**config.mk**
```make
export PLATFORM = asap7
export DESIGN_NAME = mips_pipe_stage_chain
export DESIGN_NICKNAME = d
export VERILOG_FILES = /design/src/rtl/mips_pipe_stage_chain.sv
export SDC_FILE = /design/constraint.sdc
export NUM_CORES = 1
export LEC_CHECK = 0
export BUFFER_PORTS_ARGS = -buffer_cell BUFx3_ASAP7_75t_R
export CORE_UTILIZATION = 48
export CORNER = BC
export CTS_BUF_LIST = BUFx16f_ASAP7_75t_R
export DETAILED_ROUTE_END_ITERATION = 16
export MAX_ROUTING_LAYER = M5
export PLACE_DENSITY = 0.78
export SLEW_MARGIN = 20
export SYNTH_ARGS = -nofsm -noshare
export SYNTH_HDL_FRONTEND = slang
export SYNTH_SLANG_ARGS = --single-unit
```
**constraint.sdc**
```tcl
# times in ps, capacitances in fF
create_clock -name clk -period 125 [get_ports clk]
set_input_delay 12.5 -clock clk [delete_from_list [all_inputs] [get_ports clk]]
set_output_delay 12.5 -clock clk [all_outputs]
set_load 2 [all_outputs]
```
**src/rtl/mips_pipe_stage_chain.sv**
```systemverilog
// Parametrised chain of MIPS inter-stage registers with per-stage valid, stall, bubble and flush.
// Optional macro PIPE_PERF_COUNTERS_EN adds saturating stall/flush/retire counters.
module mips_pipe_stage_chain #(
   parameter int NBits     = 32,
   parameter int STAGES    = 4,
   parameter int CNT_WIDTH = 16
) (
   input  logic                      clk,
   input  logic                      reset,
   input  logic [NBits-1:0]          in_data,
   input  logic                      in_valid,
   output logic                      in_ready,
   input  logic [STAGES-1:0]         stall_req,
   input  logic [STAGES-1:0]         flush_req,
   output logic [STAGES*NBits-1:0]   stage_data,
   output logic [STAGES-1:0]         stage_valid,
   output logic [NBits-1:0]          out_data,
   output logic                      out_valid
`ifdef PIPE_PERF_COUNTERS_EN
   ,
   output logic [CNT_WIDTH-1:0]      stall_cycles,
   output logic [CNT_WIDTH-1:0]      flush_events,
   output logic [CNT_WIDTH-1:0]      retired
`endif
);

   logic [NBits-1:0]  data_q  [STAGES];
   logic [NBits-1:0]  data_d  [STAGES];
   logic [STAGES-1:0] valid_q;
   logic [STAGES-1:0] valid_d;
   logic [STAGES-1:0] hold;
   logic [STAGES-1:0] kill;

   // A stall or flush at stage i reaches every stage upstream of it.
   always_comb begin
      logic hold_acc;
      logic kill_acc;
      hold     = '0;
      kill     = '0;
      hold_acc = 1'b0;
      kill_acc = 1'b0;
      for (int i = STAGES - 1; i >= 0; i--) begin
         hold_acc = hold_acc | stall_req[i];
         kill_acc = kill_acc | flush_req[i];
         hold[i]  = hold_acc;
         kill[i]  = kill_acc;
      end
   end

   assign in_ready = reset | ~hold[0];

   always_comb begin
      int prev;
      for (int i = 0; i < STAGES; i++) begin
         prev       = (i == 0) ? 0 : i - 1;
         data_d[i]  = data_q[i];
         valid_d[i] = valid_q[i];
         if (kill[i]) begin
            data_d[i]  = '0;
            valid_d[i] = 1'b0;
         end else if (hold[i]) begin
            data_d[i]  = data_q[i];
            valid_d[i] = valid_q[i];
         end else if (i == 0) begin
            data_d[i]  = in_valid ? in_data : '0;
            valid_d[i] = in_valid;
         end else if (hold[prev]) begin
            data_d[i]  = '0;
            valid_d[i] = 1'b0;
         end else begin
            data_d[i]  = data_q[prev];
            valid_d[i] = valid_q[prev];
         end
      end
   end

   always_ff @(posedge clk) begin
      if (reset) begin
         for (int i = 0; i < STAGES; i++) begin
            data_q[i] <= '0;
         end
         valid_q <= '0;
      end else begin
         for (int i = 0; i < STAGES; i++) begin
            data_q[i] <= data_d[i];
         end
         valid_q <= valid_d;
      end
   end

   for (genvar g = 0; g < STAGES; g++) begin : g_flat
      assign stage_data[g*NBits +: NBits] = data_q[g];
   end

   assign stage_valid = valid_q;
   assign out_data    = data_q[STAGES-1];
   assign out_valid   = valid_q[STAGES-1];

`ifdef PIPE_PERF_COUNTERS_EN
   logic [CNT_WIDTH-1:0] stall_cycles_q;
   logic [CNT_WIDTH-1:0] flush_events_q;
   logic [CNT_WIDTH-1:0] retired_q;

   // All three counters saturate at all-ones instead of wrapping.
   always_ff @(posedge clk) begin
      if (reset) begin
         stall_cycles_q <= '0;
         flush_events_q <= '0;
         retired_q      <= '0;
      end else begin
         if (hold[0] && (stall_cycles_q != '1)) begin
            stall_cycles_q <= stall_cycles_q + 1'b1;
         end
         if ((|flush_req) && (flush_events_q != '1)) begin
            flush_events_q <= flush_events_q + 1'b1;
         end
         if (valid_q[STAGES-1] && !hold[STAGES-1] && (retired_q != '1)) begin
            retired_q <= retired_q + 1'b1;
         end
      end
   end

   assign stall_cycles = stall_cycles_q;
   assign flush_events = flush_events_q;
   assign retired      = retired_q;
`endif

endmodule

```
# After elaboration in Yosys (flattened, before gate mapping)
# Memory sizes are Yosys's and may differ from the RTL's.
# Index checks and enable logic that the tools add are counted.
[totals] in_bits=43 output_inout_bits=166 memories=1 reg_bits=4 wordCells=43 mem_bits_rw=128
[mem_list] name="data_q" depth=4 width=32 read_ports=4 rd_ports_with_merged_regs=0 write_ports=4 line="27" text="logic [NBits-1:0] data_q [STAGES];"
[op_classes] bitwise=12 n_mux=22 n_reduce_logical=4
[op_table] cell="$mux 32" n=16
[op_table] cell="$or 1x1->1" n=11
[op_table] cell="$reduce_or 2->1" n=4
[op_table] cell="$mux 1" n=6
[op_table] cell="$not 1->1" n=1

# Logic depth before layout (Yosys ltp)
[depth] ltp_word=7 depth_mapped=6 mapped_depth_nobuf=3

# Worst setup path before layout
# No wires, ideal clock.
[synth_timing] path_kind="input port to flip-flop" from="input stall_req[2]" to="memory data_q[0][3]" slack_ps=-1.2 stages=6 required_ps=109.9 setup_time_ps=15.1 path_buffers=3 arrival_ps=111.1 path_cell_list="BUFx6f NOR3x2 BUFx3 BUFx3 AND4x1 OA21x2"
[synth_rtl] element="start: declaration" line="13" text="input logic [STAGES-1:0] stall_req,"
[synth_rtl] element="end: declaration" line="27"

==> run metrics <==
status finished with violations; failing checks setup timing; IO Count 209; slew at the pin with the worst max-slew slack 79.7 ps; die height 15.7 um; VDD IR max 15900 uV; DR WL/cell 1.93 um; share of post-route cells with drive strength above 1 0.571; Max Fclk 7940 MHz; cell with the most instances after synthesis INVx1; top post-synthesis cells by count 133 x INVx1, 132 x DFFHQNx1, 99 x NOR2x1; Post-DP Area 110 um^2; Yosys Warn Count 1; crit-path max FO 2; crit-path max cell delay 39 ps; Initial Util 0.489; wire length on M2 870 um; M4 Routed Length 230 um; Die W 15.7 um; Pwr per Cell Area 29700 nW/um^2; Clock Path Buffers 2; clock transition at the registers of the reported paths 9 ps; Port Buffers 208; slowest CP cell DFFHQNx1; ranking of synthesized cells by area DFFHQNx1 43%, OA21x2 11%, NOR2x1 9.6%; Cells after Synth 736; CP Launch Type flop; final instance area 130 um^2; Synthesized Nets 779; WL final 2.31 mm; area leader, netlist DFFHQNx1; crit-path cells INVx1 -> BUFx3; max_slew headroom 0.751; FFs w/ async S/R, synth 0; # DRC 0; area of the mapped netlist 90.2 um^2; CP required 113 ps; GRT overflow 0; RSZ-0062 raised after global routing yes; nature of the critical path endpoint output port; number of global-route vias before repair 7028; P&R area growth vs syn 44.1%; gpl congestion 0.614; Max Slew Vio Count 0; # rows 50; DR vias/cell 6.47; Synth top area share 0.427; sum of net half-perimeters after detailed placement 1.58 mm; synthesized area per cell 0.123 um^2; nets@finish 1126; worst skew pair latency 46 ps; # diodes 0; Leak 104 nW; largest net degree at the start of global routing 34; CP delay by family, top flip-flops; max-cap check violation count 0; global-route wire length before repair 3.42 mm; final setup slack of the worst path -0.953 ps; Place WS -9.11 ps; crit path time final 126 ps; clk sinks 132; # setup viols final 4; share of the yosys chip area belonging to registers 0.427; Inserted Clock Buffers 17; Worst Path Arrival 113 ps; antenna-violating nets left 0; Synth cell types 21; Fin. Hold Viols 0; H-tree depth 4; GRT Resource Usage Total 0.139; worst hold path class in -> reg; Worst Path Buf+Inv 2; flops & latches, synth 132; Setup Skew 4.74 ps; CTS tree built; WL M3 1.11 mm; die area 247 um^2; period utilization 1.01; First DRT Iteration DRCs 141; fill count 829; CTS root buf BUFx16f; core box area 184 um^2; critical path class reg -> out; DR pass1 iterations 4; vias 7729; main flop type after synthesis DFFHQNx1
-- metrics by stage --
step | total power [mW] | std cells | utilization | hold slack (ps) | TNS [ps]
after CTS | 3.86 | 1136 | 0.676 | 0.00486 | -64.2
after floorplan | 1.80 | 736 | - | 23.1 | 0
after global routing | 3.92 | 1195 | 0.705 | 2.96 | -115
final | 3.86 | 1195 | 0.705 | 3.75 | -1.86
after global placement | 1.87 | 1006 | 0.597 | 39.2 | -475
after detailed placement | 1.87 | 1006 | 0.597 | 39.3 | -528
-- flip-flops by register name, indices dropped and copies added, names as in the netlist --
signal       count
stage_valid      4
data_q         128
-- worst paths after layout --
kind                                                start                         end  slack [ps]  depth (start not counted)
worst min-delay path                          in_data[13]  data_q[0][13]$_SDFFE_PP0N_           4                          4
worst max register to register  data_q[0][2]$_SDFFE_PP0N_   data_q[1][2]$_SDFFE_PP0N_           6                          4
worst max-delay path            data_q[0][2]$_SDFFE_PP0N_               stage_data[2]          -1                          2
worst min register to register  data_q[3][8]$_SDFFE_PP0N_   data_q[3][8]$_SDFFE_PP0N_          46                          3
-- worst min-delay path, stage by stage --
cell and delay [ps]:
BUFx2 11, BUFx3 11, AND4x1 11, OA21x2 15
-- cell families (layout without fill, tap and decap cells) --
logic type             Yosys count  count (layout)  synth area share
AND/OR/NAND/NOR                238             238             0.255
buffers and inverters          233             592             0.152
AO/OA/AOI/OAI                  133             133             0.166
flip-flops                     132             132             0.427
-- per-layer routing --
layer	GRT usage	vias up	part of all wire
M3	0.207	528	0.48
M2	0.241	3997	0.38
M5	0.0372	0	0.044
M1	-	3080	-
M7	-	-	0
M4	0.0375	124	0.10
M6	-	0	0
-- repair_timing --
action / 4_1_cts / 5_1_grt
pin swaps: 0 / 1
hold endpoints to repair: 33 / 0
setup buffers: 69 / 59
endpoints found under the setup margin: 105 / 108
hold buffers: 47 / 0
gates resized for setup: 18 / 17
-- cells in the final DEF, fill, tap and decap left out, drive strengths merged --
cell	synthesis	routed
NOR2	100	100
OR5	33	33
BUF	100	445
OR2	1	1
AOI21	1	1
NOR3	1	1
INV	133	147
NAND2	2	2
AOI22	32	32
OA21	98	98
OR3	2	2
AND4	32	32
AO21	1	1
DFFHQN	132	132
OR4	35	35
AND2	32	32
OA211	1	1
-- where the power goes --
group / internal [mW] / leakage, nW / total [mW] / switching (mW)
Sequential: 1.61 / 21.8 / 1.61 / 0.000145
Clock: 1.27 / 5.94 / 1.98 / 0.718
Combinational: 0.110 / 75.9 / 0.265 / 0.154
-- area by class of cell --
| cell class | count | area, um^2 | share of cell area |
|---|---|---|---|
| timing repair buffer | 428 | 38.0 | 0.292 |
| tap | 100 | 2.92 | 0.0224 |
| clock buffer | 17 | 5.45 | 0.0419 |
| clock inverter | 14 | 0.758 | 0.00583 |
| sequential | 132 | 38.5 | 0.296 |
| multi-input combinational | 371 | 38.1 | 0.293 |
| inverter | 133 | 6.33 | 0.0487 |
No activity file was read; power rests on OpenSTA's default activity.
